### src/rtl/wb_pkg.sv
// wb_pkg: shared constants and the queued load-result entry type for the writeback stage.
package wb_pkg;
  localparam int XLEN_DEF = 32;
  localparam int REG_ADDR_W = 5;
  localparam int WB_DEPTH_DEF = 2;
  localparam int STARVE_LIMIT_DEF = 4;
  typedef struct packed {
    logic valid;
    logic [REG_ADDR_W-1:0] rd;
    logic [XLEN_DEF-1:0] data;
  } wb_entry_t;
endpackage

### src/rtl/wb_fifo.sv
// wb_fifo: circular load-result buffer with per-entry squash by destination register.
module wb_fifo
  import wb_pkg::*;
#(
  parameter int DEPTH = WB_DEPTH_DEF
) (
  input  logic                     clk,
  input  logic                     rst,
  input  logic                     push,
  input  logic [REG_ADDR_W-1:0]    push_rd,
  input  logic [XLEN_DEF-1:0]      push_data,
  input  logic                     pop,
  input  logic                     sq_en,
  input  logic [REG_ADDR_W-1:0]    sq_rd,
  output wb_entry_t                head,
  output logic [$clog2(DEPTH):0]   count,
  output logic [DEPTH-1:0]         ent_valid,
  output logic [REG_ADDR_W-1:0]    ent_rd [DEPTH]
);
  localparam int PW = $clog2(DEPTH);
  logic [PW-1:0] head_q, head_d, tail_q, tail_d;
  logic [PW:0] count_q, count_d;
  wb_entry_t [DEPTH-1:0] ent_q, ent_d;
  // squash first so a push landing on the same edge stays live
  always_comb begin
    ent_d = ent_q;
    for (int i = 0; i < DEPTH; i++)
      if (sq_en && ent_q[i].rd == sq_rd) ent_d[i].valid = 1'b0;
    if (pop) ent_d[head_q].valid = 1'b0;
    if (push) ent_d[tail_q] = '{valid: 1'b1, rd: push_rd, data: push_data};
    head_d = pop ? head_q + 1'b1 : head_q;
    tail_d = push ? tail_q + 1'b1 : tail_q;
    count_d = count_q + (PW+1)'(push) - (PW+1)'(pop);
  end
  always_ff @(posedge clk) begin
    if (rst) begin
      head_q <= '0;
      tail_q <= '0;
      count_q <= '0;
      ent_q <= '0;
    end else begin
      head_q <= head_d;
      tail_q <= tail_d;
      count_q <= count_d;
      ent_q <= ent_d;
    end
  end
  always_comb begin
    for (int i = 0; i < DEPTH; i++) begin
      ent_valid[i] = ent_q[i].valid;
      ent_rd[i] = ent_q[i].rd;
    end
  end
  assign head = ent_q[head_q];
  assign count = count_q;
endmodule

### src/rtl/wb_stage.sv
// wb_stage: merges ALU and queued load results onto one register-file write port.
module wb_stage
  import wb_pkg::*;
#(
  parameter int XLEN = XLEN_DEF,
  parameter int DEPTH = WB_DEPTH_DEF,
  parameter int STARVE_LIMIT = STARVE_LIMIT_DEF
) (
  input  logic            clk,
  input  logic            rst,
  input  logic            alu_valid,
  output logic            alu_ready,
  input  logic [4:0]      alu_rd,
  input  logic [XLEN-1:0] alu_data,
  input  logic            mem_valid,
  output logic            mem_ready,
  input  logic [4:0]      mem_rd,
  input  logic [XLEN-1:0] mem_data,
  output logic            rf_we,
  output logic [4:0]      rf_rd,
  output logic [XLEN-1:0] rf_wdata,
  output logic [31:0]     pend_mask
);
  localparam int CW = $clog2(DEPTH) + 1;
  localparam int SW = $clog2(STARVE_LIMIT + 1);
  wb_entry_t head;
  logic [CW-1:0] count;
  logic [DEPTH-1:0] ent_valid;
  logic [4:0] ent_rd [DEPTH];
  logic empty, alu_fire, mem_fire, pop, iss_we;
  logic [4:0] iss_rd;
  logic [XLEN-1:0] iss_data;
  logic [SW-1:0] starve_q, starve_d;
  logic rf_we_q, rf_we_d;
  logic [4:0] rf_rd_q, rf_rd_d;
  logic [XLEN-1:0] rf_wdata_q, rf_wdata_d;
  assign empty = count == '0;
  assign mem_ready = count != CW'(DEPTH);
  assign alu_ready = !(!empty && starve_q == SW'(STARVE_LIMIT));
  wb_fifo #(.DEPTH(DEPTH)) u_fifo (
    .clk       (clk),
    .rst       (rst),
    .push      (mem_fire && mem_rd != '0),
    .push_rd   (mem_rd),
    .push_data (mem_data),
    .pop       (pop),
    .sq_en     (alu_fire && alu_rd != '0),
    .sq_rd     (alu_rd),
    .head      (head),
    .count     (count),
    .ent_valid (ent_valid),
    .ent_rd    (ent_rd)
  );
  // the counter never passes the limit: at the limit the ALU is blocked and the head drains
  always_comb begin
    alu_fire = alu_valid && alu_ready;
    mem_fire = mem_valid && mem_ready;
    pop = !alu_fire && !empty;
    iss_we = alu_fire ? alu_rd != '0 : pop && head.valid;
    iss_rd = alu_fire ? alu_rd : head.rd;
    iss_data = alu_fire ? alu_data : head.data;
    starve_d = (!empty && alu_fire) ? starve_q + 1'b1 : '0;
    rf_we_d = iss_we;
    rf_rd_d = iss_we ? iss_rd : rf_rd_q;
    rf_wdata_d = iss_we ? iss_data : rf_wdata_q;
  end
  always_comb begin
    pend_mask = '0;
    for (int i = 0; i < DEPTH; i++)
      if (ent_valid[i]) pend_mask[ent_rd[i]] = 1'b1;
    pend_mask[0] = 1'b0;
  end
  always_ff @(posedge clk) begin
    if (rst) begin
      starve_q <= '0;
      rf_we_q <= 1'b0;
      rf_rd_q <= '0;
      rf_wdata_q <= '0;
    end else begin
      starve_q <= starve_d;
      rf_we_q <= rf_we_d;
      rf_rd_q <= rf_rd_d;
      rf_wdata_q <= rf_wdata_d;
    end
  end
  assign rf_we = rf_we_q;
  assign rf_rd = rf_rd_q;
  assign rf_wdata = rf_wdata_q;
endmodule

### config.mk
export PLATFORM = asap7
export DESIGN_NAME = wb_stage
export DESIGN_NICKNAME = d
export VERILOG_FILES = /design/src/rtl/wb_pkg.sv /design/src/rtl/wb_fifo.sv /design/src/rtl/wb_stage.sv
export SDC_FILE = /design/constraint.sdc
export NUM_CORES = 1
export LEC_CHECK = 0
export BUFFER_PORTS_ARGS = -buffer_cell BUFx2_ASAP7_75t_R
export CAP_MARGIN = 5
export CORE_AREA = 1.5 1.5 20.2 20.4
export CORNER = BC
export CTS_CLUSTER_DIAMETER = 50
export DETAILED_ROUTE_END_ITERATION = 10
export DIE_AREA = 0 0 21.7 21.9
export REMOVE_ABC_BUFFERS = 1
export SYNTH_ARGS = -nofsm -noshare
export SYNTH_HDL_FRONTEND = slang
export SYNTH_HIERARCHICAL = 1
export SYNTH_MINIMUM_KEEP_SIZE = 0
export SYNTH_SLANG_ARGS = --single-unit
### constraint.sdc
# times in ps, capacitances in fF
create_clock -name clk -period 260 [get_ports clk]
set_input_delay 52 -clock clk [delete_from_list [all_inputs] [get_ports clk]]
set_output_delay 52 -clock clk [all_outputs]
set_load 5 [all_outputs]
### asap7_excerpts/config.mk
# From asap7/config.mk (excerpt)
# The design's config.mk overrides what is set with ?=.
export DONT_USE_CELLS          = *x1p*_ASAP7* *xp*_ASAP7*
export DONT_USE_CELLS          += SDF* ICG*
export MIN_ROUTING_LAYER       ?= M2
export MIN_CLK_ROUTING_LAYER   ?= M4
export MAX_ROUTING_LAYER       ?= M7
### asap7_excerpts/tech.lef
# From asap7/lef/asap7_tech_1x_201209.lef (excerpt)
LAYER M1
  TYPE ROUTING ;
  DIRECTION VERTICAL ;
  PITCH 0.036 ;
  WIDTH 0.018 ;
END M1
LAYER M2
  TYPE ROUTING ;
  DIRECTION HORIZONTAL ;
  WIDTH 0.018 ;
  PITCH 0.045 0.036 ;
END M2
LAYER M3
  TYPE ROUTING ;
  DIRECTION VERTICAL ;
  PITCH 0.036 ;
  WIDTH 0.018 ;
END M3
LAYER M4
  TYPE ROUTING ;
  DIRECTION HORIZONTAL ;
  PITCH 0.048 ;
  WIDTH 0.024 ;
END M4
LAYER M5
  TYPE ROUTING ;
  DIRECTION VERTICAL ;
  PITCH 0.048 ;
  WIDTH 0.024 ;
END M5
LAYER M6
  TYPE ROUTING ;
  DIRECTION HORIZONTAL ;
  PITCH 0.064 ;
  WIDTH 0.032 ;
END M6
LAYER M7
  TYPE ROUTING ;
  DIRECTION VERTICAL ;
  PITCH 0.064 ;
  WIDTH 0.032 ;
  TYPE ROUTING ;
  DIRECTION VERTICAL ;
END M7
# From asap7/lef/asap7sc7p5t_28_R_1x_220121a.lef (excerpt)
SITE asap7sc7p5t
  CLASS CORE ;
  SIZE 0.054 BY 0.270 ;
END asap7sc7p5t
### asap7_excerpts/setRC.tcl
# From asap7/setRC.tcl (excerpt)
# Resistance in kohm and capacitance in fF, per um of wire. Final timing uses extracted values instead.
set_layer_rc -layer M2 -resistance 4.62311E-02 -capacitance 1.84542E-01
set_layer_rc -layer M3 -resistance 3.63251E-02 -capacitance 1.53955E-01
set_layer_rc -layer M4 -resistance 2.03083E-02 -capacitance 1.89434E-01
set_layer_rc -layer M5 -resistance 1.93005E-02 -capacitance 1.71593E-01
set_layer_rc -layer M6 -resistance 1.18619E-02 -capacitance 1.76146E-01
set_layer_rc -layer M7 -resistance 1.25311E-02 -capacitance 1.47030E-01
set_wire_rc -signal -resistance 3.23151E-02 -capacitance 1.73323E-01
set_wire_rc -clock -resistance 5.13971E-02 -capacitance 1.44549E-01
### asap7_excerpts/cells.lib
/* An excerpt, not the whole library; the values are those that the flow read. It holds, for a
   selection of cell families, the type with the most total area after synthesis of run 1. It also
   covers part of the worst setup path after layout of run 1. Delay tables are given for some arcs
   of that path. Of an arc's conditions, only those that set its delay on the path are kept. The
   other tables are samples, cut to their first index points. All files have the units and
   conditions of the first. Other cells, attributes and tables are omitted. */
/* asap7/lib/NLDM/asap7sc7p5t_AO_RVT_FF_nldm_211120.lib.gz */
library (asap7sc7p5t_AO_RVT_FF_nldm_211120) {
  delay_model : table_lookup;
  capacitive_load_unit (1,ff);
  leakage_power_unit : "1pW";
  time_unit : "1ps";
  voltage_unit : "1V";
  input_threshold_pct_fall : 50;
  input_threshold_pct_rise : 50;
  nom_temperature : 0;
  nom_voltage : 0.77;
  output_threshold_pct_fall : 50;
  output_threshold_pct_rise : 50;
  slew_lower_threshold_pct_fall : 10;
  slew_lower_threshold_pct_rise : 10;
  slew_upper_threshold_pct_fall : 90;
  slew_upper_threshold_pct_rise : 90;
  operating_conditions (PVT_0P77V_0C) {
    process : 1;
    temperature : 0;
    voltage : 0.77;
  }
  lu_table_template (delay_template_7x7_x1) {
    variable_1 : input_net_transition;
    variable_2 : total_output_net_capacitance;
  }
  cell (AO22x1_ASAP7_75t_R) {
    area : 0.13122;
    pin (Y) {
      direction : output;
      function : "(A1 * A2) + (B1 * B2)";
      max_capacitance : 46.08;
      timing () {
        related_pin : "A1";
        timing_sense : positive_unate;
        timing_type : combinational;
        when : "(A2 * !B1 * !B2)";
        cell_rise (delay_template_7x7_x1) {
          index_1 ("5, 10, 20, 40, 80, 160, 320");
          index_2 ("0.72, 1.44, 2.88, 5.76, 11.52, 23.04, 46.08");
          values ( \
            "15.8379, 18.2614, 22.5017, 30.3379, 45.551, 75.7844, 136.129", \
            "16.8069, 19.223, 23.4676, 31.3053, 46.5264, 76.7543, 137.103", \
            "18.6559, 21.0806, 25.334, 33.1674, 48.3912, 78.6222, 138.974", \
            "21.5205, 23.9699, 28.1938, 36.1088, 51.3272, 81.5575, 141.907", \
            "25.5718, 28.0933, 32.4345, 40.3473, 55.6789, 85.9871, 146.35", \
            "30.7533, 33.4255, 37.9401, 45.8934, 61.2203, 91.4549, 151.899", \
            "36.9639, 39.9227, 44.7051, 52.8982, 68.2816, 98.5542, 159.005" \
          );
        }
      }
    }
    pin (A1) {
      direction : input;
      capacitance : 0.415121;
      rise_capacitance : 0.415121;
      fall_capacitance : 0.414887;
    }
    pin (A2) {
      direction : input;
      capacitance : 0.451093;
      rise_capacitance : 0.445555;
      fall_capacitance : 0.451093;
    }
    pin (B1) {
      direction : input;
      capacitance : 0.439486;
      rise_capacitance : 0.439486;
      fall_capacitance : 0.434294;
    }
    pin (B2) {
      direction : input;
      capacitance : 0.466129;
      rise_capacitance : 0.466129;
      fall_capacitance : 0.465552;
    }
  }
}
/* asap7/lib/NLDM/asap7sc7p5t_OA_RVT_FF_nldm_211120.lib.gz */
library (asap7sc7p5t_OA_RVT_FF_nldm_211120) {
  cell (OA211x2_ASAP7_75t_R) {
    area : 0.11664;
    leakage_power () {
      value : 109.87;
    }
    pin (Y) {
      direction : output;
      function : "(A1 * B * C) + (A2 * B * C)";
      max_capacitance : 92.16;
    }
    pin (A1) {
      direction : input;
      capacitance : 0.541166;
      rise_capacitance : 0.536639;
      fall_capacitance : 0.541166;
    }
    pin (A2) {
      direction : input;
      capacitance : 0.570419;
      rise_capacitance : 0.570067;
      fall_capacitance : 0.570419;
    }
    pin (B) {
      direction : input;
      capacitance : 0.437017;
      rise_capacitance : 0.437017;
      fall_capacitance : 0.430291;
    }
    pin (C) {
      direction : input;
      capacitance : 0.447261;
      rise_capacitance : 0.447261;
      fall_capacitance : 0.439142;
    }
  }
}
/* asap7/lib/NLDM/asap7sc7p5t_SIMPLE_RVT_FF_nldm_211120.lib.gz */
library (asap7sc7p5t_SIMPLE_RVT_FF_nldm_250407) {
  lu_table_template (delay_template_7x7) {
    variable_1 : input_net_transition;
    variable_2 : total_output_net_capacitance;
  }
  cell (AND3x2_ASAP7_75t_R) {
    area : 0.10206;
    pin (Y) {
      direction : output;
      function : "(A * B * C)";
      max_capacitance : 92.16;
      timing () {
        related_pin : "C";
        timing_sense : positive_unate;
        timing_type : combinational;
        cell_rise (delay_template_7x7) {
          index_1 ("5, 10, 20, 40, 80, 160, 320");
          index_2 ("1.44, 2.88, 5.76, 11.52, 23.04, 46.08, 92.16");
          values ( \
            "20.8595, 23.7911, 28.6501, 37.0738, 52.7043, 83.2407, 144.086", \
            "21.5565, 24.4839, 29.3456, 37.7633, 53.3973, 83.9436, 144.774", \
            "22.8341, 25.763, 30.6164, 39.0352, 54.6688, 85.2211, 146.055", \
            "24.8464, 27.8319, 32.7705, 41.267, 56.9442, 87.4818, 148.321", \
            "27.9655, 31.0326, 36.036, 44.6269, 60.4475, 91.0697, 151.908", \
            "32.5601, 35.8158, 40.9738, 49.7267, 65.5362, 96.2103, 157.218", \
            "38.5549, 42.1204, 47.6565, 56.7682, 72.9357, 103.655, 164.643" \
          );
        }
      }
    }
    pin (A) {
      direction : input;
      capacitance : 0.654126;
      rise_capacitance : 0.653265;
      fall_capacitance : 0.654126;
    }
    pin (B) {
      direction : input;
      capacitance : 0.612335;
      rise_capacitance : 0.612335;
      fall_capacitance : 0.60135;
    }
    pin (C) {
      direction : input;
      capacitance : 0.645518;
      rise_capacitance : 0.645518;
      fall_capacitance : 0.633676;
    }
  }
  cell (NAND2x1_ASAP7_75t_R) {
    area : 0.08748;
    cell_leakage_power : 73.0228;
    leakage_power () {
      value : 73.0228;
    }
    pin (Y) {
      direction : output;
      function : "(!A) + (!B)";
      max_capacitance : 46.08;
    }
    pin (A) {
      direction : input;
      capacitance : 1.07898;
      rise_capacitance : 1.07898;
      fall_capacitance : 1.04531;
    }
    pin (B) {
      direction : input;
      capacitance : 1.08055;
      rise_capacitance : 1.07894;
      fall_capacitance : 1.08055;
    }
  }
  cell (OR3x1_ASAP7_75t_R) {
    area : 0.08748;
    cell_leakage_power : 72.8067;
    leakage_power () {
      value : 72.8067;
    }
    pin (Y) {
      direction : output;
      function : "(A) + (B) + (C)";
      max_capacitance : 46.08;
    }
    pin (A) {
      direction : input;
      capacitance : 0.653695;
      rise_capacitance : 0.653695;
      fall_capacitance : 0.652467;
    }
    pin (B) {
      direction : input;
      capacitance : 0.613187;
      rise_capacitance : 0.60146;
      fall_capacitance : 0.613187;
    }
    pin (C) {
      direction : input;
      capacitance : 0.646268;
      rise_capacitance : 0.633163;
      fall_capacitance : 0.646268;
    }
  }
}
/* asap7/lib/NLDM/asap7sc7p5t_SEQ_RVT_FF_nldm_220123.lib */
library (asap7sc7p5t_SEQ_RVT_FF_nldm_220123) {
  power_lut_template (passive_power_template_7x1) {
    variable_1 : input_transition_time;
  }
  cell (DFFHQNx1_ASAP7_75t_R) {
    area : 0.2916;
    leakage_power () {
      value : 150.698;
    }
    pin (QN) {
      direction : output;
      function : "IQN";
      max_capacitance : 46.08;
    }
    pin (CLK) {
      direction : input;
      capacitance : 0.52201;
      rise_capacitance : 0.517449;
      fall_capacitance : 0.52201;
      internal_power () {
        when : "(!D * !QN)";
        fall_power (passive_power_template_7x1) {
          index_1 ("5, 10, 20");
          values ( \
            "0.729938, 0.724046, 0.718802" \
          );
        }
      }
    }
    pin (D) {
      direction : input;
      capacitance : 0.62135;
      rise_capacitance : 0.62135;
      fall_capacitance : 0.619256;
    }
    ff (IQN,IQNN) {
      clocked_on : "CLK";
      next_state : "!D";
    }
  }
}
---- The excerpt's cells in the synthesized netlist of run 1 ----
instances and area
  cell type         count  area (um^2)
  DFFHQNx1          121    35.284
  OA211x2           74     8.631
  NAND2x1           78     6.823
  OR3x1             70     6.124
  AO22x1            31     4.068
  other types (29)  413    35.736
  total             787    96.665

---- Cell delays on the worst setup path of the routed design of run 1 ----
With extracted wires. A load is pins plus wire; the timer also models wire resistance, so a delay can differ from the table's value at that load.
start of the path
  kind .................................... reg2out
  clock arrival at the launching flip-flop .. 62.3 ps
arc by arc
  cell type  arc        edges         input wire delay (ps)  input transition (ps)  output load (fF)  arc delay (ps)
  DFFHQNx1   CLK to QN  rise to rise  0.0                    12.1                   2.58              43.4
  INVx2      A to Y     rise to fall  0.3                    24.5                   4.05              12.1
  INVx1      A to Y     fall to rise  0.6                    16.5                   1.48              10.6
  AND3x2     C to Y     rise to rise  0.1                    13.2                   5.71              29.2
  AO22x1     A1 to Y    rise to rise  1.2                    24.3                   1.03              20.3
  BUFx2      A to Y     rise to rise  0.1                    10.9                   5.36              20.2
end of the path
  arrival ................................. 200.8 ps
  required time ........................... 208.0 ps
  slack ................................... 7.2 ps

==> impl_metrics.csv, run 1 <==
group,metric,value,unit
run_status,status,"completed",
drt,drtIter0Drc,173,
drt,wl_m4,262,um
clocking,numCtsBuffers,17,
drt,num_vias,7569,
setup_path,cp_data_arrival_time,201,ps
logic_synthesis,ys.flop_type,"DFFHQNx1",
die,die_h,21.9,um
clocking,clk_pin_slew,12,ps
power,p_sw,989,uW
global_route,grt_max_degree,79,
sta,finClkSkew,3.82,ps
setup_path,r2r-start,"u_fifo/count[0]",
drt,top_layer,"M5",
setup_path,worst-path-max-fanout,8,
sta,tightest_slew,152,ps
sta,fin_hold_ws,3.64,ps
logic_synthesis,synth.yosys.seq_area_share,0.365,
setup_path,crit_start,"u_fifo/ent_rd[0]",
clocking,holdBufCountCts,0,
power,power.density,27400,nW/um^2
clocking,cts_tree,"done",
finish,area_delta_synth_final,18.0,%
worst_hold_path,hp-start,"rst",
logic_synthesis,yosys_warnings,33,
sta,hold_viol,0,
global_route,grt_pass1_wl,3900,um
clocking,cts_num_sinks,121,
logic_synthesis,syn_area_per_cell,0.123,sq um
power,internal-power,2140,uW
finish,antennaDiodeCount,0,
place,gp_congestion,0.557,
setup_path,end_kind,"output pin",
logic_synthesis,ys_types,34,
sta,slew_violations,0,
logic_synthesis,async_reset_ff_frac,0,
place,pre_cts_ws,30.3,ps
worst_hold_path,hp-class,"input port to flop",
finish,fill_cells,1617,
clocking,clockRootBuffer,"BUFx4",
power,p_leak,0.0757,uW
sta,fmax,3960,MHz
power,p_sw_frac,0.316,
drt,drt-pass1-iter-count,4,
sta,fin_crit_sh,0.972,
drt,via_per_inst,7.22,
sta,timing.slew.headroom,0.525,
drt,wl_m2,1110,um
drt,drtAntennaViolNets,0,
place,place_inst,1012,
sta,rsz0062_at_grt,"false",
setup_path,cp.required,208,ps
die,dieArea,475,sq um
logic_synthesis,netlist_area,96.7,sq um
die,core-area,348,sq um
die,fp-row-count,69,
sta,fin_ws,7.19,ps
power,pwr-share-clk,0.321,
finish,fin_cells,1048,
power,seqPwrFrac,0.305,
setup_path,start_kind,"flop",
clocking,insertion_delay,62,ps
die,pin_count,150,
die,die_x,21.7,um
drt,drc,0,
drt,drt_wl_total,2590,um
logic_synthesis,synth-seq-cells,121,
place,dp_hpwl,1790,um
drt,m3_length,1130,um
die,initial_core_util,0.278,
sta,finalSetupViolations,0,
sta,post-route-min-period,253,ps
power,p_comb_frac,0.374,
global_route,grt_pass1_vias,6832,
global_route,grt_util_all_layers,0.0646,
logic_synthesis,synthCells,787,
finish,nets,976,
global_route,overflow,0,
power,peakVddDrop,8.24,mV
clocking,htreeDepth,4,
setup_path,path_class,"flop to output pin",
finish,drive_gt1_frac,0.416,
clocking,cts.path.max_buffers,2,
job,maxCapViolCount,0,
place,port_buffers,148,
drt,wire_per_inst,2.47,um
==> sequential cells by signal (all words and copies together), names as in the netlist <==
| register | cells |
|---|---|
| rf_rd | 5 |
| rf_wdata | 32 |
| rf_we | 1 |
| starve_q | 3 |
| u_fifo/count | 2 |
| u_fifo/ent_q | 64 |
| u_fifo/ent_rd | 10 |
| u_fifo/ent_valid | 2 |
| u_fifo/head_q | 1 |
| u_fifo/tail_q | 1 |
==> layout by cell type, fill, tap and decap left out, types with 2 or more instances in the layout <==
cell	instances
AO221x1	6
INVx2	10
AO22x1	31
AND3x1	21
BUFx2	152
XOR2x2	10
BUFx3	19
BUFx6f	3
BUFx12	6
AND2x2	4
DFFHQNx2	3
BUFx10	16
DFFHQNx1	118
AND4x2	17
OA211x2	74
AND4x1	25
AO21x1	38
OR3x1	70
XNOR2x2	5
OR4x1	40
OA21x2	40
AND3x2	6
BUFx24	4
NOR2x2	2
NOR2x1	2
AOI211x1	2
NAND2x1	78
INVx1	96
==> final timing paths <==
kind / end / slack (ps) / depth (start not counted)
max: pend_mask[2] / 7 / 5
min: u_fifo/ent_valid[0] / 4 / 2
max reg2reg: u_fifo/ent_q[22] / 29 / 8
min reg2reg: starve_q[0] / 47 / 1
==> synthesized netlist by cell type, types with 2 or more instances <==
| cell type | count | area share |
|---|---|---|
| OA21x2 | 40 | 0.042 |
| AND4x1 | 25 | 0.026 |
| OR3x1 | 70 | 0.063 |
| XOR2x2 | 10 | 0.017 |
| OA211x2 | 74 | 0.089 |
| BUFx3 | 12 | 0.011 |
| NAND2x1 | 78 | 0.071 |
| NOR2x2 | 2 | 0.0030 |
| BUFx4f | 3 | 0.0036 |
| XNOR2x2 | 5 | 0.0083 |
| AND4x2 | 17 | 0.021 |
| AND3x1 | 27 | 0.024 |
| AO21x1 | 38 | 0.034 |
| INVx2 | 2 | 0.0012 |
| NOR2x1 | 2 | 0.0018 |
| BUFx2 | 56 | 0.042 |
| AOI211x1 | 2 | 0.0036 |
| AO221x1 | 6 | 0.0090 |
| INVx1 | 104 | 0.047 |
| OR4x1 | 40 | 0.042 |
| AO22x1 | 31 | 0.042 |
| AND2x2 | 4 | 0.0036 |
| BUFx6f | 8 | 0.012 |
| DFFHQNx1 | 121 | 0.37 |
==> per-stage QoR <==
step	TNS [ps]	utilization	power [uW]	area (sq um)
2_1_floorplan	-11883	-	1950	90.0
3_3_place_gp	0	0.307	2120	107
3_5_place_dp	0	0.307	2130	107
4_1_cts	0	0.327	3130	114
5_1_grt	0	0.328	3220	114
6_report	0	0.328	3130	114
==> repair_timing <==
| action | 4_1_cts | 5_1_grt |
|---|---|---|
| setup buffers | 4 | 1 |
| gates resized for setup | 6 | 10 |
| setup endpoints to repair | 30 | 30 |
| pin swaps | 0 | 0 |
==> power groups by stage <==
stage | clock (uW) | combinational [uW] | sequential (uW)
floorplan | 0 | 934 | 1020
global placement | 0 | 1150 | 979
detailed placement | 0 | 1150 | 978
CTS | 1010 | 1170 | 955
global route | 1030 | 1220 | 959
finish | 1000 | 1170 | 954
==> critical path, cell delays in order, from the launching register on <==
cell	delay (ps)
DFFHQNx1	43
INVx2	12
INVx1	11
AND3x2	29
AO22x1	20
BUFx2	20
==> area by class of cell <==
type / count / area, sq um / share of cell area
sequential: 121 / 35.3 / 0.310
clock buffer: 31 / 6.49 / 0.0569
tie: 1 / 0.0437 / 0.000383
tap: 138 / 4.02 / 0.0353
inverter: 106 / 4.78 / 0.0419
timing repair buffer: 171 / 13.3 / 0.117
multi-input combinational: 480 / 50.1 / 0.439
==> routing by layer <==
metal,up-vias,track usage
M1,2985,-
M2,4037,0.154
M3,469,0.116
M4,78,0.0274
M5,0,0.0191
M6,0,0
M7,-,0
==> logic make-up (layout without fill, tap and decap cells) <==
| family | count (synthesis) | count (layout) | synth area share |
|---|---|---|---|
| XOR/XNOR | 15 | 15 | 0.0249 |
| flip-flops | 121 | 121 | 0.365 |
| other | 1 | 1 | 0.000452 |
| AO/OA/AOI/OAI | 194 | 194 | 0.225 |
| AND/OR/NAND/NOR | 271 | 271 | 0.267 |
| buffers and inverters | 185 | 308 | 0.117 |
Power figures use the tool's default switching activity.
==> inputs of run 2 (changes only) <==
- ABC_AREA: default -> 1
- BUFFER_PORTS_ARGS: -buffer_cell BUFx2_ASAP7_75t_R -> -buffer_cell BUFx3_ASAP7_75t_R
- CORE_AREA: 1.5 1.5 20.2 20.4 -> 1.5 1.5 20.7 20.9
- DIE_AREA: 0 0 21.7 21.9 -> 0 0 22.2 22.4
==> run 2 against run 1 <==
Against the previous run:
- via count down 3.8%
- first-iteration DRC count is 30% lower
- critical path depth is the same
- highest routed layer unchanged
- non-clock buffer count increased by 25
- power fell by 5.5%
- clock skew increased by 0.54 ps
- die area is 4.6% higher
- worst hold slack better by 5.5 ps
- design area up 8.6%
- cell count grew 8.5%
==> impl_metrics.csv, run 2 <==
group,metric,value,unit
clocking,cts_num_sinks,121,
logic_synthesis,yosys.cell_count.top_type,"NAND2x1",
sta,post-route-min-period,254,ps
finish,utilization,0.337,
clocking,clockRootBuffer,"BUFx4",
sta,rsz0062_at_grt,"true",
drt,via_per_inst,6.41,
logic_synthesis,netlist.area_leader.share,0.348,
setup_path,end_kind,"output pin",
logic_synthesis,ys.flop_type,"DFFHQNx1",
die,die_h,22.4,um
run_status,status,"completed",
sta,tightest_slew,77.0,ps
drt,drc,0,
finish,drive_gt1_frac,0.386,
drt,drt_wl_total,2420,um
logic_synthesis,netlist_area,101,sq um
drt,top_layer,"M5",
sta,hold_viol,0,
die,core-area,367,sq um
power,peakVddDrop,5.75,mV
die,pin_count,150,
sta,slew_violations,0,
logic_synthesis,syn_area_per_cell,0.122,sq um
place,gp_congestion,0.533,
logic_synthesis,synth.yosys.seq_area_share,0.348,
die,initial_core_util,0.276,
setup_path,worst-path-max-fanout,7,
finish,max_flop_register,"u_fifo/ent_q",
die,die_x,22.2,um
logic_synthesis,ys_types,27,
logic_synthesis,synth-adder-area-share,0,
sta,fmax,3940,MHz
finish,largest_reg_flops,64,
finish,area_delta_synth_final,22.1,%
setup_path,cp.required,208,ps
die,dieArea,497,sq um
worst_hold_path,hp-class,"input port to flop",
logic_synthesis,synth_compound_area_frac,0.224,
place,place_inst,1084,
logic_synthesis,synth_area_leaders,"DFFHQNx1 (35%), NAND2x1 (18%), OA211x2 (8.6%)",
clocking,cts_tree,"done",
logic_synthesis,synth_comb_area_leader,"simple AND/OR/NAND/NOR gates",
place,dp_hpwl,1820,um
clocking,insertion_delay,63,ps
drt,drtAntennaViolNets,0,
clocking,cts.path.max_buffers,2,
logic_synthesis,synthCells,831,
drt,m3_length,1080,um
finish,design_area,124,sq um
logic_synthesis,synthSimpleGateAreaFrac,0.317,
logic_synthesis,yosys-top-cells-count,"NAND2x1 (203), DFFHQNx1 (121), NOR2x1 (90)",
logic_synthesis,yosys.area.top_type,"DFFHQNx1",
logic_synthesis,yosys_warnings,33,
drt,num_vias,7285,
global_route,overflow,0,
setup_path,cp_data_arrival_time,202,ps
global_route,grt_pass1_vias,6680,
logic_synthesis,synth-xor-area-share,0.0190,
global_route,grt_util_all_layers,0.0585,
sta,fin_crit_sh,0.977,
setup_path,path_class,"flop to output pin",
sta,fin_hold_ws,9.09,ps
finish,antennaDiodeCount,0,
logic_synthesis,async_reset_ff_frac,0,
clocking,htreeDepth,4,
die,fp-row-count,71,
clocking,numCtsBuffers,17,
drt,drtIter0Drc,121,
clocking,clk_pin_slew,12,ps
global_route,grt_max_degree,41,
finish,fin_cells,1137,
setup_path,start_kind,"flop",
drt,wire_per_inst,2.13,um
finish,final_common_cell,"NAND2x1",
place,port_buffers,148,
finish,final_cell_mix,"NAND2x1 (202), BUFx3 (185), DFFHQNx1 (116)",
drt,drt-pass1-iter-count,4,
sta,timing.slew.headroom,0.759,
sta,finClkSkew,4.36,ps
place,place_area,116,sq um
drt,wl_m4,220,um
job,maxCapViolCount,0,
logic_synthesis,synth-seq-cells,121,
drt,wl_m2,997,um
power,power.density,23900,nW/um^2
power,p_leak,0.0822,uW
finish,nets,1060,
global_route,grt_pass1_wl,3640,um
sta,finalSetupViolations,0,
[run 2: routing by layer]
| metal | up-vias | global-route usage |
|---|---|---|
| M1 | 2994 | - |
| M2 | 3853 | 0.131 |
| M3 | 348 | 0.108 |
| M4 | 90 | 0.0264 |
| M5 | 0 | 0.0232 |
| M6 | 0 | 0 |
| M7 | - | 0 |
[run 2: logic make-up after synthesis]
kind of cell | after synthesis
simple gates | 363
compound gates | 192
buf+inv | 142
flops | 121
xor+xnor | 12
other cells | 1
[run 2: area by class of cell]
type                            count  area [sq um]
Clock buffer                       30          5.73
Clock inverter                      2         0.146
Fill cell                        1747           244
Inverter                           78          3.65
Multi-Input combinational cell    567          57.1
Sequential cell                   121          35.4
Tap cell                          142          4.14
Tie cell                            1        0.0437
Timing Repair Buffer              196          17.7
[run 2: metrics by stage]
step / worst slack [ps] / TNS, ps / power (uW)
5_1_grt: -2.43 / -9.80 / 3060
4_1_cts: 0.489 / 0 / 2960
3_3_place_gp: 28.8 / 0 / 2040
3_5_place_dp: 26.7 / 0 / 2040
6_report: 6.03 / 0 / 2960
2_1_floorplan: -125 / -8276 / 1880
[run 2: worst paths after layout]
kind | to | start | depth (start not counted) | slack (ps)
setup / recovery | pend_mask[24] | u_fifo/ent_rd[1] | 5 | 6
hold / removal | u_fifo/ent_q[17] | mem_data[17] | 2 | 9
setup reg to reg | u_fifo/ent_q[38] | u_fifo/count[0] | 9 | 31
hold reg to reg | rf_wdata[26] | rf_wdata[26] | 3 | 47
[run 2: repair_timing]
action / CTS / global route
endpoints found under the hold margin: 1 / 0
setup buffers: 3 / 17
setup endpoints to repair: 31 / 31
gates resized for setup: 17 / 10
hold buffers: 1 / 0
[run 2: worst max-delay path, stage by stage, from the launching register on]
cell and delay (ps):
DFFHQNx2 46, INVx1 14, INVx1 13, AND3x2 29, AO22x1 19, BUFx3 17
[run 2: power breakdown]
part | switching [uW] | internal [uW] | total (uW)
combinational | 599 | 491 | 1090
sequential | 73.3 | 888 | 961
clock | 296 | 610 | 906
==> inputs of run 3 (changes only) <==
- CAP_MARGIN: 5 -> default
- CORE_AREA: 1.5 1.5 20.7 20.9 -> 1 1 20.2 20.4
- DIE_AREA: 0 0 22.2 22.4 -> 0 0 21.2 21.4
- SETUP_SLACK_MARGIN: default -> 30.0
==> run 3 against run 2 <==
Against the previous run:
- clock power is 7.6% lower
- design area is 0.65% higher
- utilization is 0.22 points higher
- clock-buffer cell count is 7 lower
- die area is 8.8% lower
- sequential power hardly changed
- critical endpoint is now pend_mask[23]
- largest power group unchanged
==> impl_metrics.csv, run 3 (same netlist as run 2, synthesis figures left out) <==
group,metric,value,unit
setup_path,crit_family,"buffers and inverters",
global_route,overflow,0,
drt,drtIter0Drc,126,
die,die_h,21.4,um
die,dieArea,454,sq um
setup_path,start_kind,"flop",
drt,drc,0,
finish,fill_cells,1721,
sta,tightest_slew,144,ps
drt,wl_m2,1000,um
clocking,clk_pin_slew,13,ps
die,core-area,367,sq um
sta,fin_crit_sh,0.943,
run_status,status,"completed",
finish,fin_cells,1131,
die,initial_core_util,0.276,
drt,drt-pass1-iter-count,4,
sta,post-route-min-period,245,ps
finish,final_cell_mix,"NAND2x1 (202), BUFx3 (166), DFFHQNx1 (115)",
power,p_leak,0.0834,uW
finish,final_common_cell,"NAND2x1",
finish,antennaDiodeCount,0,
place,dp_hpwl,1680,um
finish,design_area,125,sq um
sta,slew_violations,0,
global_route,grt_util_all_layers,0.0639,
clocking,cts.path.max_buffers,2,
sta,rsz0062_at_grt,"true",
setup_path,cp_data_arrival_time,193,ps
clocking,numCtsBuffers,17,
sta,finalSetupViolations,0,
setup_path,path_common_cell,"INVx2",
drt,m3_length,1080,um
place,place_area,115,sq um
drt,num_vias,7206,
finish,area_delta_synth_final,22.9,%
drt,drtAntennaViolNets,0,
sta,timing.slew.headroom,0.549,
job,maxCapViolCount,0,
global_route,grt_pass1_vias,6886,
drt,drt_wl_total,2370,um
drt,top_layer,"M5",
finish,max_flop_register,"u_fifo/ent_q",
clocking,cts_num_sinks,121,
worst_hold_path,hp-class,"input port to flop",
finish,largest_reg_flops,64,
place,place_inst,1082,
finish,utilization,0.339,
sta,hold_viol,0,
clocking,cts_tree,"done",
drt,via_per_inst,6.37,
setup_path,worst-path-max-fanout,6,
sta,fin_ws,14.9,ps
setup_path,path_cells,"INVx2 -> INVx2 -> AND3x1 -> AO22x1 -> BUFx3",
drt,wire_per_inst,2.10,um
place,port_buffers,148,
clocking,clockRootBuffer,"BUFx4",
place,pre_cts_ws,28.5,ps
die,pin_count,150,
setup_path,critPathMaxStageDelay,43,ps
clocking,insertion_delay,63,ps
power,peakVddDrop,4.87,mV
place,gp_congestion,0.535,
die,fp-row-count,71,
setup_path,end_kind,"output pin",
power,power.density,23300,nW/um^2
global_route,grt_pass1_wl,3640,um
setup_path,cp.required,208,ps
finish,nets,1054,
global_route,grt_max_degree,78,
sta,fmax,4080,MHz
drt,wl_m4,200,um
setup_path,worst-path-buf-inv,3,
setup_path,worst_path_max_delay_cell,"DFFHQNx1",
die,die_x,21.2,um
sta,finClkSkew,3.62,ps
clocking,htreeDepth,4,
finish,drive_gt1_frac,0.414,
setup_path,path_class,"flop to output pin",
[run 3: changes by cell type in the layout (fill, tap and decap cells not counted), sizes merged]
cell  previous run  this run
INV             80        87
BUF            226       213
[run 3: area by class of cell]
| cell class | instances | area [sq um] | share of cell area |
|---|---|---|---|
| clock buffers | 23 | 4.67 | 0.0374 |
| multi-input cells | 567 | 58.1 | 0.466 |
| well taps | 142 | 4.14 | 0.0332 |
| clock inverters | 9 | 0.685 | 0.00550 |
| tie cells | 1 | 0.0437 | 0.000351 |
| flip-flops and latches | 121 | 35.4 | 0.284 |
| inverters | 78 | 3.86 | 0.0310 |
| repair buffers | 190 | 17.8 | 0.143 |
[run 3: repair_timing]
item / in CTS / in global routing
endpoints found under the setup margin: 32 / 32
endpoints found under the hold margin: 0 / 3
hold buffers: 0 / 1
resized for setup: 55 / 33
setup buffers: 13 / 3
pin swaps: 17 / 2
[run 3: power breakdown]
| group | total, uW | internal (uW) | switching [uW] |
|---|---|---|---|
| combinational | 1110 | 500 | 606 |
| clock | 837 | 516 | 321 |
| sequential | 964 | 888 | 76.4 |
| total | 2910 | 1900 | 1000 |
[run 3: path summary, 6_finish.rpt]
kind / from / to / slack [ps] / depth (start not counted)
worst min register to register: rf_wdata[21] / rf_wdata[21] / 47 / 3
worst min-delay path: mem_data[23] / u_fifo/ent_q[23] / 9 / 2
worst max-delay path: u_fifo/ent_rd[8] / pend_mask[23] / 15 / 5
worst max register to register: u_fifo/head_q / rf_wdata[30] / 40 / 6
[run 3: per-layer routing]
| metal | vias to the layer above | track usage |
|---|---|---|
| M2 | 3809 | 0.147 |
| M7 | - | 0 |
| M4 | 77 | 0.0275 |
| M6 | 0 | 0 |
| M1 | 2982 | - |
| M3 | 338 | 0.120 |
| M5 | 0 | 0.0187 |
[run 3: metrics by stage]
| step | hold WS (ps) | total power (uW) | TNS, ps |
|---|---|---|---|
| finish | 8.92 | 2910 | 0 |
| global route | 3.11 | 3010 | 0 |
| CTS | 0.517 | 2920 | 0 |
| detailed placement | 46.7 | 2040 | 0 |
| global placement | 46.5 | 2040 | 0 |
| floorplan | 46.7 | 1880 | -8276 |
